### src/rtl/qam64_symbol_mapper_if.sv
// FIFO read port plus symbol valid/ready bus for the 64-QAM symbol mapper.
// master = mapper side, slave = FIFO/downstream side.
interface qam64_symbol_mapper_if #(
  parameter int IQ_WIDTH = 4
);
  logic                       empty;
  logic [7:0]                 data_out;
  logic                       read_enable;
  logic                       sym_ready;
  logic                       sym_valid;
  logic signed [IQ_WIDTH-1:0] sym_i;
  logic signed [IQ_WIDTH-1:0] sym_q;

  modport master (
    input  empty, data_out, sym_ready,
    output read_enable, sym_valid, sym_i, sym_q
  );

  modport slave (
    output empty, data_out, sym_ready,
    input  read_enable, sym_valid, sym_i, sym_q
  );
endinterface

### src/rtl/qam64_symbol_mapper.sv
// Regroups FIFO bytes into 6-bit symbols (MSB first) and maps them to signed I/Q levels.
// Define QAM_GRAY_EN for the Gray-coded level map; otherwise level = 2*b - 7.
module qam64_symbol_mapper #(
  parameter int IQ_WIDTH = 4
) (
  input  logic                   read_clk,
  input  logic                   read_reset_n,
  qam64_symbol_mapper_if.master  sym_bus
);

  logic [15:0]                r_bitbuf;
  logic [4:0]                 r_count;
  logic                       r_fetch_pending;
  logic                       r_sym_valid;
  logic signed [IQ_WIDTH-1:0] r_sym_i;
  logic signed [IQ_WIDTH-1:0] r_sym_q;

  logic        w_load;
  logic [4:0]  w_cnt_sh;
  logic [15:0] w_buf_sh;
  logic [5:0]  w_proj;
  logic [15:0] w_byte_al;
  logic [15:0] w_bitbuf_nxt;

  function automatic logic signed [IQ_WIDTH-1:0] map3(input logic [2:0] b);
    logic [2:0] idx;
    logic [3:0] lvl;
`ifdef QAM_GRAY_EN
    idx[2] = b[2];
    idx[1] = b[2] ^ b[1];
    idx[0] = idx[1] ^ b[0];
`else
    idx = b;
`endif
    // 2*idx - 7 in 4-bit two's complement is {~idx[2], idx[1:0], 1}
    lvl = {~idx[2], idx[1:0], 1'b1};
    return {{(IQ_WIDTH-3){lvl[3]}}, lvl[2:0]};
  endfunction

  assign w_load   = (r_count >= 5'd6) && (!r_sym_valid || sym_bus.sym_ready);
  assign w_cnt_sh = r_count - (w_load ? 5'd6 : 5'd0);
  assign w_buf_sh = w_load ? {r_bitbuf[9:0], 6'b0} : r_bitbuf;
  assign w_proj   = {1'b0, w_cnt_sh} + (r_fetch_pending ? 6'd8 : 6'd0);

  // Projected occupancy <= 8 guarantees room for the byte arriving next cycle.
  assign sym_bus.read_enable = !sym_bus.empty && read_reset_n && (w_proj <= 6'd8);

  assign w_byte_al    = {sym_bus.data_out, 8'h00} >> w_cnt_sh;
  assign w_bitbuf_nxt = r_fetch_pending ? (w_buf_sh | w_byte_al) : w_buf_sh;

  always_ff @(posedge read_clk or negedge read_reset_n) begin
    if (!read_reset_n) begin
      r_bitbuf        <= 16'h0000;
      r_count         <= 5'd0;
      r_fetch_pending <= 1'b0;
      r_sym_valid     <= 1'b0;
      r_sym_i         <= '0;
      r_sym_q         <= '0;
    end else begin
      r_bitbuf        <= w_bitbuf_nxt;
      r_count         <= w_proj[4:0];
      r_fetch_pending <= sym_bus.read_enable;
      if (w_load) begin
        r_sym_valid <= 1'b1;
        r_sym_i     <= map3(r_bitbuf[15:13]);
        r_sym_q     <= map3(r_bitbuf[12:10]);
      end else if (sym_bus.sym_ready) begin
        r_sym_valid <= 1'b0;
      end
    end
  end

  assign sym_bus.sym_valid = r_sym_valid;
  assign sym_bus.sym_i     = r_sym_i;
  assign sym_bus.sym_q     = r_sym_q;

endmodule
### src/flat_wrapper.sv
// flat-port wrapper written by rule: the top's interface ports become plain ports
module qam64_symbol_mapper_flat 
#(
  parameter int IQ_WIDTH = 4
)
  (read_clk, read_reset_n, sym_bus_empty, sym_bus_data_out, sym_bus_sym_ready, sym_bus_read_enable, sym_bus_sym_valid, sym_bus_sym_i, sym_bus_sym_q);
  qam64_symbol_mapper_if #(.IQ_WIDTH(IQ_WIDTH)) sym_bus_i ();
  input  logic read_clk;
  input  logic read_reset_n;
  input wire logic [$bits(sym_bus_i.empty)-1:0] sym_bus_empty;
  input wire logic [$bits(sym_bus_i.data_out)-1:0] sym_bus_data_out;
  input wire logic [$bits(sym_bus_i.sym_ready)-1:0] sym_bus_sym_ready;
  output wire logic [$bits(sym_bus_i.read_enable)-1:0] sym_bus_read_enable;
  output wire logic [$bits(sym_bus_i.sym_valid)-1:0] sym_bus_sym_valid;
  output wire logic [$bits(sym_bus_i.sym_i)-1:0] sym_bus_sym_i;
  output wire logic [$bits(sym_bus_i.sym_q)-1:0] sym_bus_sym_q;
  assign sym_bus_i.empty = sym_bus_empty;
  assign sym_bus_i.data_out = sym_bus_data_out;
  assign sym_bus_i.sym_ready = sym_bus_sym_ready;
  assign sym_bus_read_enable = sym_bus_i.read_enable;
  assign sym_bus_sym_valid = sym_bus_i.sym_valid;
  assign sym_bus_sym_i = sym_bus_i.sym_i;
  assign sym_bus_sym_q = sym_bus_i.sym_q;
  qam64_symbol_mapper #(.IQ_WIDTH(IQ_WIDTH)) u_core (.read_clk(read_clk), .read_reset_n(read_reset_n), .sym_bus(sym_bus_i));
endmodule
### config.mk
export PLATFORM = asap7
export DESIGN_NAME = qam64_symbol_mapper_flat
export DESIGN_NICKNAME = d
export VERILOG_FILES = /design/src/rtl/qam64_symbol_mapper_if.sv /design/src/rtl/qam64_symbol_mapper.sv /design/src/flat_wrapper.sv
export SDC_FILE = /design/constraint.sdc
export NUM_CORES = 1
export LEC_CHECK = 0
export BUFFER_PORTS_ARGS = -buffer_cell BUFx2_ASAP7_75t_R
export CAP_MARGIN = 40
export CELL_PAD_IN_SITES_DETAIL_PLACEMENT = 1
export CELL_PAD_IN_SITES_GLOBAL_PLACEMENT = 2
export CORE_MARGIN = 1
export CORE_UTILIZATION = 39
export CORNER = BC
export DETAILED_ROUTE_END_ITERATION = 8
export PLACE_DENSITY = 0.82
export SYNTH_ARGS = -nofsm -noshare
export SYNTH_HDL_FRONTEND = slang
export SYNTH_SLANG_ARGS = --single-unit
### constraint.sdc
# times in ps, capacitances in fF
create_clock -name read_clk -period 240 [get_ports read_clk]
set_input_delay 24 -clock read_clk [delete_from_list [all_inputs] [get_ports read_clk]]
set_output_delay 24 -clock read_clk [all_outputs]
set_load 10 [all_outputs]
# [Yosys cells after proc, flatten, opt, wreduce, memory -nomap -nowiden]
# Cells that the tools add are included.
[classes] add_sub_neg=2 order_cmp=2 shifts=1 muxes=6 bitwise=3 n_reduce_logical=7
[ops] cell="$mux W16" n=2
[ops] cell="$or A16 B16 Y16" n=1
[ops] cell="$shr A16 B5 Y16" n=1
[ops] cell="$add A5 B6 Y6" n=1
[ops] cell="$le A6 B4 Y1 const B" n=1
[ops] cell="$ge A5 B3 Y1 const B" n=1
[ops] cell="$sub A5 B5 Y5" n=1
[ops] cell="$mux W4" n=1
[ops] cell="$logic_and A1 B1 Y1" n=3
[ops] cell="$mux W3" n=1
[ops] cell="$logic_not A1 Y1" n=2
[ops] cell="$mux W1" n=2
[ops] cell="$not A1 Y1" n=2
[ops] cell="$reduce_bool A2 Y1" n=1
[ops] cell="$logic_or A1 B1 Y1" n=1
[totals] register_bits=31 inputBits=12 word_cells=27

# [Logic depth before layout (Yosys ltp)]
# Gate-level depths: netlist of the first run.
[depth] depth_word=8 mapped_depth=8 depth_no_buf=6

# [Least setup slack after synthesis of the first run]
# Ideal clock, no wire load.
[synth_path] kind="register to output" startpoint="reg u_core.r_count[1]" endpoint="out sym_bus_read_enable" t_arrival_ps=186.1 required_ps=216.0 setup_slack_ps=29.9 path_stages_with_launch=6 path_cell_list="DFFASRHQNx1 > OA22x2 > AND3x1 > NOR2x1 > MAJx2 > AND4x1"
[synth_via] elab_chain_cells=7
[synth_lines] element="from (decl)" line_no="qam64_symbol_mapper.sv:12" text="logic [4:0] r_count;"
[synth_lines] element="from (signal assigned)" line_no="qam64_symbol_mapper.sv:61" text="r_count <= w_proj[4:0];"
[synth_lines] element="$ge A5 B3 Y1" line_no="qam64_symbol_mapper.sv:40" text="assign w_load = (r_count >= 5'd6) && (!r_sym_valid || sym_bus.sym_ready);"
[synth_lines] element="$logic_and A1 B1 Y1" line_no="qam64_symbol_mapper.sv:40"
[synth_lines] element="$mux W3" line_no="qam64_symbol_mapper.sv:41" text="assign w_cnt_sh = r_count - (w_load ? 5'd6 : 5'd0);"
[synth_lines] element="$sub A5 B5 Y5 (*)" line_no="qam64_symbol_mapper.sv:41"
[synth_lines] element="$add A5 B6 Y6 (*)" line_no="qam64_symbol_mapper.sv:43" text="assign w_proj = {1'b0, w_cnt_sh} + (r_fetch_pending ? 6'd8 : 6'd0);"
[synth_lines] element="$le A6 B4 Y1 (*)" line_no="qam64_symbol_mapper.sv:46" text="assign sym_bus.read_enable = !sym_bus.empty && read_reset_n && (w_proj <= 6'd8);"
[synth_lines] element="$logic_and A1 B1 Y1 (*)" line_no="qam64_symbol_mapper.sv:46"
[synth_lines] element="to (decl)" line_no="flat_wrapper.sv:13" text="output wire logic [$bits(sym_bus_i.read_enable)-1:0] sym_bus_read_enable;"
# Every way passes the cells marked *; elsewhere a longest branch is shown, timed or not.

# [Worst setup path in the final report of the first run]
[layout_path] startpoint="reg u_core.r_sym_valid, in the netlist u_core.sym_bus.sym_valid" endpoint="out sym_bus_read_enable"
[layout_via] elab_chain_cells=8
[layout_lines] element="from (decl)" line_no="qam64_symbol_mapper.sv:14" text="logic r_sym_valid;"
[layout_lines] element="from (signal assigned)" line_no="qam64_symbol_mapper.sv:56" text="r_sym_valid <= 1'b0;"
[layout_lines] element="from (signal assigned)" line_no="qam64_symbol_mapper.sv:64" text="r_sym_valid <= 1'b1;"
[layout_lines] element="from (signal assigned)" line_no="qam64_symbol_mapper.sv:68" text="r_sym_valid <= 1'b0;"
[layout_lines] element="$logic_not A1 Y1" line_no="qam64_symbol_mapper.sv:40"
[layout_lines] element="$logic_or A1 B1 Y1" line_no="qam64_symbol_mapper.sv:40"
[layout_lines] element="$logic_and A1 B1 Y1" line_no="qam64_symbol_mapper.sv:40"
[layout_lines] element="$mux W3" line_no="qam64_symbol_mapper.sv:41"
[layout_lines] element="$sub A5 B5 Y5" line_no="qam64_symbol_mapper.sv:41"
[layout_lines] element="$add A5 B6 Y6" line_no="qam64_symbol_mapper.sv:43"
[layout_lines] element="$le A6 B4 Y1" line_no="qam64_symbol_mapper.sv:46"
[layout_lines] element="$logic_and A1 B1 Y1" line_no="qam64_symbol_mapper.sv:46"
# Every way passes these cells.

==> reports/metrics.yaml, run 1 <==
sta:
  fmax_ghz: 4.252
  final-setup-viol-count: 0
  worst_pin_slew_ps: 65.57
  fin_skew_ps: 3.660
  rsz0062_at_grt: "yes"
  fin_hold_ws_ps: 4.895
  slew_headroom_pct: 79.51
  finalHoldViolations: 0
  timing.final.crit_share_pct: 97.99
  slew_violations: 0
  period_minus_slack_ps: 235.2
detailed_routing:
  ant_nets: 0
  routed_wl_um: 578
  drc: 0
  dr.pass1.iters: 4
  drtIter0Drc: 40
  drt-vias-per-instance: 6.607
  via_count: 2068
  routedWlPerCell_um: 1.847
finish:
  final_layout_size_suffix_gt1_share_pct: 39.61
  syn2layout_area_growth_pct: 24.59
  instances_no_fill: 313
  fin_nets: 266
  design_area_um2: 32.50
  fill_cells: 450
  diodes: 0
  final_core_util_pct: 51.24
yosys:
  synth_xor_area_share_pct: 1.230
  yosys.area_share.simple_pct: 22.58
  synth_compound_area_share_pct: 25.71
  ys_seq_area_share_pct: 42.15
  synth_seq_cells: 29
  synth.distinct_cells: 33
  netlist_instances: 187
  yosys.area_share.adder_pct: 0.5031
  syn_area_per_cell_um2: 0.1395
  synth_comb_area_leader: "compound AO/OA/AOI/OAI gates"
  syn_area_um2: 26.08
  ys_warn_count: 1
die:
  core.rowCount: 29
  die_y_um: 10.18
  die-area_um2: 103.6
  io_pins: 22
  die_w_um: 10.18
  initial_utilization_pct: 41.13
  core_area_um2: 63.42
placement:
  place.gp.congestion: 0.5134
  post_dp_cell_area_um2: 30.31
  place_hpwl_um: 417.9
  dp.cells: 291
  io_buffers: 21
clock_network:
  clkTransAtPathRegs_ps: 23
  ctsLongestPathBuffers: 2
  cts.htree.levels: 2
  cts_tree: "done"
  cts-root-buf: "BUFx2"
  clk_latency_ps: 37
  cts-buffers-inserted: 5
  cts.sinks: 29
critical_path:
  arrival_ps: 211
  cp.required_ps: 216
  cp-end-kind: "output port"
  startpoint_type: "flop"
  crit_type: "reg2out"
  rrSetupSlack_ps: 10
  crit_path_max_fanout: 4
global_route:
  grt_pass1_wl_um: 939
  grt.total_usage_pct: 7.360
  grt_pass1_vias: 1933
  gr-total-overflow: 0
  grt_max_degree: 30
pwr:
  leakage_nw: 16.53
  max-vdd-ir-drop_v: 0.007631
  p_per_area_nw_per_um2: 42020
worst_hold_path:
  hp-class: "in2reg"
job:
  maxCapViolCount: 0
run_status:
  status: "finished clean"
-- cell usage in the layout, fill, tap and decap left out, drive strengths merged --
cell type   n
AND2       13
AND3       10
AND4        2
AND5        4
AO21       12
AO22        2
AO221      12
AO222       2
AO31        1
AO32        6
AOI22       1
BUF        50
DFFASRHQN  29
INV        24
MAJ         1
NAND2      17
NOR2        8
OA21       11
OA211       7
OA22        1
OAI21       1
OR2         7
OR3         2
OR4         1
TIEHI      29
XNOR2       1
XOR2        1
-- final timing paths --
| path | startpoint | end | cells past startpoint |
|---|---|---|---|
| setup / recovery | u_core.sym_bus.sym_valid | sym_bus_read_enable | 6 |
| hold / removal | sym_bus_data_out[0] | u_core.r_bitbuf[2] | 2 |
| setup reg to reg | u_core.r_count[3] | u_core.r_bitbuf[3] | 8 |
| hold reg to reg | u_core.sym_bus.sym_q[0] | u_core.sym_bus.sym_q[0] | 1 |
| max in group asynchronous | read_reset_n | u_core.sym_bus.sym_i[3] | 3 |
| min in group asynchronous | read_reset_n | u_core.sym_bus.sym_q[3] | 3 |
-- cell type report --
cell class	instances	area, µm²	area share [%]
Clock buffer	8	0.9040	2.782
Inverter	24	1.108	3.410
Multi-Input combinational cell	123	13.06	40.20
Sequential cell	29	10.99	33.83
Tap cell	58	1.691	5.204
Tie cell	29	1.268	3.903
Timing Repair Buffer	42	3.470	10.68
-- cells in the mapped netlist, drive strengths merged --
cell type	count	area, µm²
DFFASRHQN	29	10.99
OA22	1	0.1458
OR3	2	0.1750
AND5	4	0.4666
AO222	2	0.3499
OAI21	1	0.1166
AO21	12	1.050
AO31	1	0.2333
AO32	6	0.6998
OR4	1	0.1166
NOR2	8	0.6998
MAJ	1	0.1312
AO22	2	0.2770
AO221	12	1.750
AND2	13	1.196
XNOR2	1	0.1604
AOI22	1	0.1458
INV	24	1.108
OR2	7	0.6124
AND3	10	0.8748
OA21	11	1.123
XOR2	1	0.1604
OA211	7	0.8165
BUF	10	0.8894
TIEHI	1	0.04374
AND4	2	0.2041
NAND2	17	1.545
-- stage by stage --
stage / power (W) / TNS [ps] / worst slack, ps
6_report: 0.001365 / 0 / 4.832
5_1_grt: 0.001414 / -2.316 / -2.316
4_1_cts: 0.001346 / 0 / 0.1568
3_5_place_dp: 0.001155 / 0 / 19.53
3_3_place_gp: 0.001154 / 0 / 22.60
2_1_floorplan: 0.001053 / 0 / 29.90
-- flip-flops by register name, summed over array words and instances (netlist names) --
name	flops
u_core.sym_bus.sym_q	4
u_core.r_count	4
u_core.sym_bus.sym_i	3
u_core.sym_bus.sym_valid	1
u_core.r_fetch_pending	1
u_core.r_bitbuf	16
-- worst max-delay path: stages, from the launching register on --
cell         delay, ps
DFFASRHQNx1         52
NOR2x1              19
OA211x2             23
AO21x2              15
MAJx2               19
AND4x1              25
BUFx6f              19
-- per-layer routing --
metal	up-vias	global-route usage [%]	wire (µm)
M7	-	0	0
M4	14	1.773	45
M2	1184	17.48	233
M6	0	0	0
M3	99	14.30	284
M1	771	-	-
M5	0	2.393	15
-- report_power, final --
part	internal (W)	switching [W]
combinational	0.000398	0.000472
clock	0.0000892	0.0000658
sequential	0.000292	0.0000488
-- timing repair --
item,4_1_cts,5_1_grt
hold buffers,1,1
endpoints found under the setup margin,1,1
hold endpoints to repair,1,1
pin swaps,2,5
setup buffers,8,4
resized for setup,3,1
-- kinds of logic (layout without fill, tap and decap cells) --
logic type                 Yosys count  after routing
adders and majority gates            1              1
and+or+nand+nor                     64             64
xor gates and xnor gates             2              2
buffers and inverters               34             74
AOI/OAI and AO/OA                   56             56
DFF                                 29             29
other                                1             29
(Power assumes the default switching activity.)
==> run 2, diff against run 1 <==
--- a/config.mk
+++ b/config.mk
@@ -14,6 +14,7 @@
 export CORNER = BC
 export DETAILED_ROUTE_END_ITERATION = 8
 export PLACE_DENSITY = 0.82
+export REMOVE_ABC_BUFFERS = 1
 export SYNTH_ARGS = -nofsm -noshare
 export SYNTH_HDL_FRONTEND = slang
 export SYNTH_SLANG_ARGS = --single-unit
==> reports/metrics.yaml, run 2 (synthesized netlist as in run 1, its figures left out) <==
critical_path:
  critPathLaunch: "u_core.sym_bus.sym_valid"
  max_stage_delay_ps: 53  # about the same
  arrival_ps: 212  # about the same
  cp-end-kind: "output port"
  reg2reg_from: "u_core.r_count[2]"
  startpoint_type: "flop"
  crit_chain: "OA22x2 > AND3x1 > NOR2x1 > MAJx2 > AND4x1 > BUFx6f"
  rrSetupSlack_ps: 6  # -4 ps
  crit_type: "reg2out"
  cp_slowest_cell: "DFFASRHQNx1"
  cp.required_ps: 216  # about the same
  crit_path_max_fanout: 5  # +1
clock_network:
  ctsLongestPathBuffers: 2  # unchanged
  cts-buffers-inserted: 5  # unchanged
  cts-root-buf: "BUFx2"
  clk_latency_ps: 37  # about the same
  cts_tree: "done"
  clkTransAtPathRegs_ps: 22  # about the same
  cts.sinks: 29  # unchanged
  cts.htree.levels: 2  # unchanged
  holdBufCountCts: 0  # -1
job:
  maxCapViolCount: 0  # unchanged
global_route:
  grt_max_degree: 30  # unchanged
  grt_pass1_wl_um: 932  # -0.75%
  grt.total_usage_pct: 7.456  # +0.096 points
  gr-total-overflow: 0  # unchanged
  grt_pass1_vias: 1948  # +0.78%
finish:
  design_area_um2: 32.78  # +0.85%
  largest_reg_flops: 16  # unchanged
  final_core_util_pct: 51.68  # +0.44 points
  fin_nets: 268  # +0.75%
  diodes: 0  # unchanged
  fill_cells: 460  # +2.2%
  instances_no_fill: 315  # +0.64%
  multiInputGateArea_um2: 13.15  # +0.67%
  top_register: "u_core.r_bitbuf"
  final_layout_size_suffix_gt1_share_pct: 40.08  # +0.47 points
  syn2layout_area_growth_pct: 25.65
  register_area_um2: 10.99  # unchanged
  layout_common_cells: "DFFASRHQNx1 (29), TIEHIx1 (29), BUFx2 (25)"
placement:
  io_buffers: 21  # unchanged
  place_hpwl_um: 429.7  # +2.8%
  pre_cts_slack_ps: 19.41  # -0.1161 ps
  place.gp.congestion: 0.5078  # -1.1%
  post_dp_cell_area_um2: 30.34  # about the same
  dp.cells: 292  # +0.34%
detailed_routing:
  dr.pass1.iters: 4  # unchanged
  drt-vias-per-instance: 6.403  # -3.1%
  routedWlPerCell_um: 1.892  # +2.5%
  routed_wl_um: 596  # +3.1%
  ant_nets: 0  # unchanged
  via_count: 2017  # -2.5%
  drc: 0  # unchanged
  drtIter0Drc: 62  # +55%
sta:
  fmax_ghz: 4.231  # -0.50%
  timing.final.crit_share_pct: 98.48  # +0.49 points
  slew_violations: 0  # unchanged
  fin_skew_ps: 2.838  # -0.8216 ps
  rsz0062_at_grt: "yes"
  slew_headroom_pct: 70.99  # -8.5 points
  finalWorstSetupSlack_ps: 3.644  # -1.187 ps
  final-setup-viol-count: 0  # unchanged
  fin_tns_setup_ps: 0  # unchanged
  period_minus_slack_ps: 236.4  # +1.187 ps
  finalHoldViolations: 0  # unchanged
  worst_pin_slew_ps: 92.85  # +27.28 ps
die:
  io_pins: 22  # unchanged
  die-area_um2: 103.6  # unchanged
  initial_utilization_pct: 41.13  # unchanged
  die_w_um: 10.18  # unchanged
  core_area_um2: 63.42  # unchanged
  die_y_um: 10.18  # unchanged
  core.rowCount: 29  # unchanged
pwr:
  p_sw_share_pct: 42.68  # -0.25 points
  leakage_nw: 17.04  # +3.1%
  pwr-share-seq_pct: 24.6  # -0.3 points
  p_sw_w: 0.0005876  # +0.23%
  p_per_area_nw_per_um2: 42010  # about the same
  max-vdd-ir-drop_v: 0.007402  # -3.0%
  p_clk_share_pct: 11.5  # +0.2 points
  p_int_w: 0.0007891  # +1.3%
  pwr-share-comb_pct: 63.9  # +0.2 points
worst_hold_path:
  hp-class: "in2reg"
  hold_start: "sym_bus_data_out[1]"
run_status:
  status: "finished clean"
-- run 2: cell count changes in the layout (fill, tap and decap cells not counted), sizes merged --
cell,before,now
BUF,50,52
-- run 2: critical path, delay by kind of cell (launching register included) --
| family | cells | cell delay (ps) |
|---|---|---|
| and+or+nand+nor | 3 | 55 |
| DFF | 1 | 53 |
| AOI/OAI and AO/OA | 1 | 29 |
| buffers and inverters | 1 | 19 |
| adders and majority gates | 1 | 18 |
-- run 2: final timing paths --
| path | to | cells after the start |
|---|---|---|
| worst max-delay path | sym_bus_read_enable | 6 |
| worst min-delay path | u_core.r_bitbuf[3] | 2 |
| worst max register to register | u_core.r_bitbuf[2] | 8 |
| worst min register to register | u_core.sym_bus.sym_q[0] | 1 |
| max in group asynchronous | u_core.r_count[4] | 2 |
| min in group asynchronous | u_core.r_bitbuf[14] | 2 |
-- run 2: what timing repair did --
action                                  4_1_cts  5_1_grt
pin swaps                                     1        7
gates resized for setup                       4        1
setup buffers                                 9        6
endpoints found under the setup margin        1        1
cloned                                        0        0
-- run 2: layout make-up --
type                    instances  area share [%]
multi-input cells             123           40.12
flip-flops and latches         29           33.54
repair buffers                 44           11.03
well taps                      58           5.160
tie cells                      29           3.870
inverters                      24           3.381
clock buffers                   8           2.891
-- run 2: power by group through the flow --
| stage | Combinational, W | Sequential, W | Clock (W) |
|---|---|---|---|
| 6_report | 0.000879 | 0.000339 | 0.000159 |
| 3_3_place_gp | 0.000799 | 0.000355 | 0 |
| 4_1_cts | 0.000859 | 0.000339 | 0.000161 |
| 3_5_place_dp | 0.000800 | 0.000358 | 0 |
| 5_1_grt | 0.000916 | 0.000343 | 0.000166 |
| 2_1_floorplan | 0.000657 | 0.000356 | 0 |
-- run 2: routing by layer --
metal	track usage, %	up-vias	wire length, µm
M1	-	775	-
M2	15.89	1147	238
M4	2.095	19	36
M6	0	0	0
M3	16.01	76	307
M5	2.141	0	14
M7	0	-	0
-- run 2: metrics by stage --
step	total power [W]	hold WS (ps)
detailed placement	0.001158	38.03
CTS	0.001358	0.1378
floorplan	0.001013	7.097
finish	0.001377	4.943
global placement	0.001154	37.48
global route	0.001425	2.215
==> run 3, diff against run 2 <==
--- a/config.mk
+++ b/config.mk
@@ -12,6 +12,8 @@
 export CORE_MARGIN = 1
 export CORE_UTILIZATION = 39
 export CORNER = BC
+export CTS_BUF_LIST = BUFx16f_ASAP7_75t_R
+export CTS_CLUSTER_SIZE = 40
 export DETAILED_ROUTE_END_ITERATION = 8
 export PLACE_DENSITY = 0.82
 export REMOVE_ABC_BUFFERS = 1
==> reports/metrics.yaml, run 3 (synthesized netlist as in run 1, its figures left out) <==
critical_path:
  crit_type: "reg2out"
  crit_chain: "AND2x4 > OA211x2 > AO21x1 > MAJx2 > AND4x1 > BUFx4f"
  crit_path_max_fanout: 4  # -1
  cp-end-kind: "output port"
  startpoint_type: "flop"
  cp_slowest_cell: "DFFASRHQNx1"
  arrival_ps: 210  # -2 ps
  max_stage_delay_ps: 52  # about the same
  cp.required_ps: 216  # about the same
die:
  core.rowCount: 29  # unchanged
  die_y_um: 10.18  # unchanged
  core_area_um2: 63.42  # unchanged
  io_pins: 22  # unchanged
  initial_utilization_pct: 41.13  # unchanged
  die-area_um2: 103.6  # unchanged
  die_w_um: 10.18  # unchanged
detailed_routing:
  ant_nets: 0  # unchanged
  drt-vias-per-instance: 6.440  # +0.58%
  wl_m3_um: 302  # -1.6%
  m4_length_um: 46  # +28%
  via_count: 1990  # -1.3%
  drc: 0  # unchanged
  drtIter0Drc: 47  # -24%
  routedWlPerCell_um: 1.896  # +0.23%
  routed_wl_um: 586  # -1.7%
  wl_m2_um: 224  # -5.9%
  dr.pass1.iters: 2  # -2
finish:
  layout_common_cells: "DFFASRHQNx1 (29), TIEHIx1 (29), INVx1 (22)"
  instances_no_fill: 309  # -1.9%
  final_core_util_pct: 52.09  # +0.41 points
  syn2layout_area_growth_pct: 26.66
  diodes: 0  # unchanged
  fin_nets: 262  # -2.2%
  design_area_um2: 33.04  # +0.80%
  final_layout_size_suffix_gt1_share_pct: 38.25  # -1.8 points
  top_register: "u_core.r_bitbuf"
  largest_reg_flops: 16  # unchanged
global_route:
  grt_pass1_wl_um: 925  # -0.75%
  grt.total_usage_pct: 7.349  # -0.11 points
  grt_pass1_vias: 1915  # -1.7%
  grt_max_degree: 30  # unchanged
  gr-total-overflow: 0  # unchanged
pwr:
  pwr-share-comb_pct: 57.8  # -6.1 points
  p_clk_share_pct: 18.9  # +7.4 points
  max-vdd-ir-drop_v: 0.008160  # +10%
  p_sw_w: 0.0006045  # +2.9%
  leakage_nw: 17.44  # +2.3%
  pwr-share-seq_pct: 23.2  # -1.4 points
  p_per_area_nw_per_um2: 44780  # +6.6%
  p_sw_share_pct: 40.86  # -1.8 points
  p_int_w: 0.0008748  # +11%
sta:
  slew_violations: 0  # unchanged
  fmax_ghz: 4.275  # +1.0%
  period_minus_slack_ps: 233.9  # -2.440 ps
  fin_skew_ps: 2.346  # -0.4923 ps
  worst_pin_slew_ps: 93.51  # +0.6618 ps
  finalHoldViolations: 0  # unchanged
  final-setup-viol-count: 0  # unchanged
  timing.final.crit_share_pct: 97.47  # -1.0 points
  slew_headroom_pct: 70.78  # -0.21 points
  fin_hold_ws_ps: 10.83  # +5.883 ps
  rsz0062_at_grt: "no"
  fin_tns_setup_ps: 0  # unchanged
clock_network:
  clkTransAtPathRegs_ps: 8  # -14 ps
  ctsLongestPathBuffers: 2  # unchanged
  cts_tree: "done"
  clk_latency_ps: 31  # -6 ps
  cts-root-buf: "BUFx16f"
  cts.sinks: 29  # unchanged
  cts-buffers-inserted: 5  # unchanged
  holdBufCountCts: 0  # unchanged
  cts.htree.levels: 2  # unchanged
placement:
  io_buffers: 21  # unchanged
  place_hpwl_um: 429.7  # unchanged
  dp.cells: 292  # unchanged
  place.gp.congestion: 0.5078  # unchanged
  post_dp_cell_area_um2: 30.34  # unchanged
run_status:
  status: "finished clean"
job:
  maxCapViolCount: 0  # unchanged
worst_hold_path:
  hp-class: "in2reg"
==> run 3: worst paths after layout <==
| check | endpoint | depth (start not counted) | slack [ps] | from |
|---|---|---|---|---|
| setup / recovery | sym_bus_read_enable | 6 | 6 | u_core.r_count[3] |
| hold / removal | u_core.r_fetch_pending | 3 | 11 | sym_bus_empty |
| setup reg to reg | u_core.r_bitbuf[2] | 8 | 7 | u_core.r_count[2] |
| hold reg to reg | u_core.sym_bus.sym_q[0] | 1 | 38 | u_core.sym_bus.sym_q[0] |
| max in group asynchronous | u_core.r_fetch_pending | 2 | 204 | read_reset_n |
| min in group asynchronous | u_core.sym_bus.sym_q[3] | 2 | 17 | read_reset_n |
==> run 3: worst max-delay path, delay by kind of cell, from the launching register on <==
family          cells  cell delay [ps]
buf+inv             1               20
flops               1               52
compound gates      2               44
fa+ha+maj           1               22
simple gates        2               39
==> run 3: power groups by stage <==
stage               logic, W  registers, W  clock network (W)
floorplan           0.000657      0.000356                  0
global placement    0.000799      0.000355                  0
detailed placement  0.000800      0.000358                  0
CTS                 0.000838      0.000345           0.000283
global route        0.000893      0.000347           0.000289
finish              0.000856      0.000344           0.000280
==> run 3: through the flow <==
step                      setup WS (ps)  power, W
after floorplan                   18.53  0.001013
after global placement            24.08  0.001154
after detailed placement          19.41  0.001158
after CTS                        0.9114  0.001466
after global routing             0.1363  0.001529
final                             6.084  0.001479
==> run 3: layer usage <==
| metal | GRT usage (%) | part of all wire [%] |
|---|---|---|
| M2 | 15.82 | 38 |
| M3 | 15.82 | 52 |
| M6 | 0 | 0 |
| M7 | 0 | 0 |
| M5 | 1.889 | 2.2 |
| M4 | 2.055 | 7.8 |
==> run 3: final cells by class <==
cell class	instances	area, µm²
Sequential cell	29	10.99
Clock inverter	3	0.1750
Inverter	24	1.108
Tie cell	29	1.268
Fill cell	457	30.38
Timing Repair Buffer	38	3.062
Tap cell	58	1.691
Clock buffer	5	1.604
Multi-Input combinational cell	123	13.14
==> run 3: timing repair <==
item	4_1_cts	5_1_grt
setup endpoints to repair	1	1
setup buffers	6	3
resized for setup	1	2
pin swaps	1	1
endpoints found under the hold margin	0	0
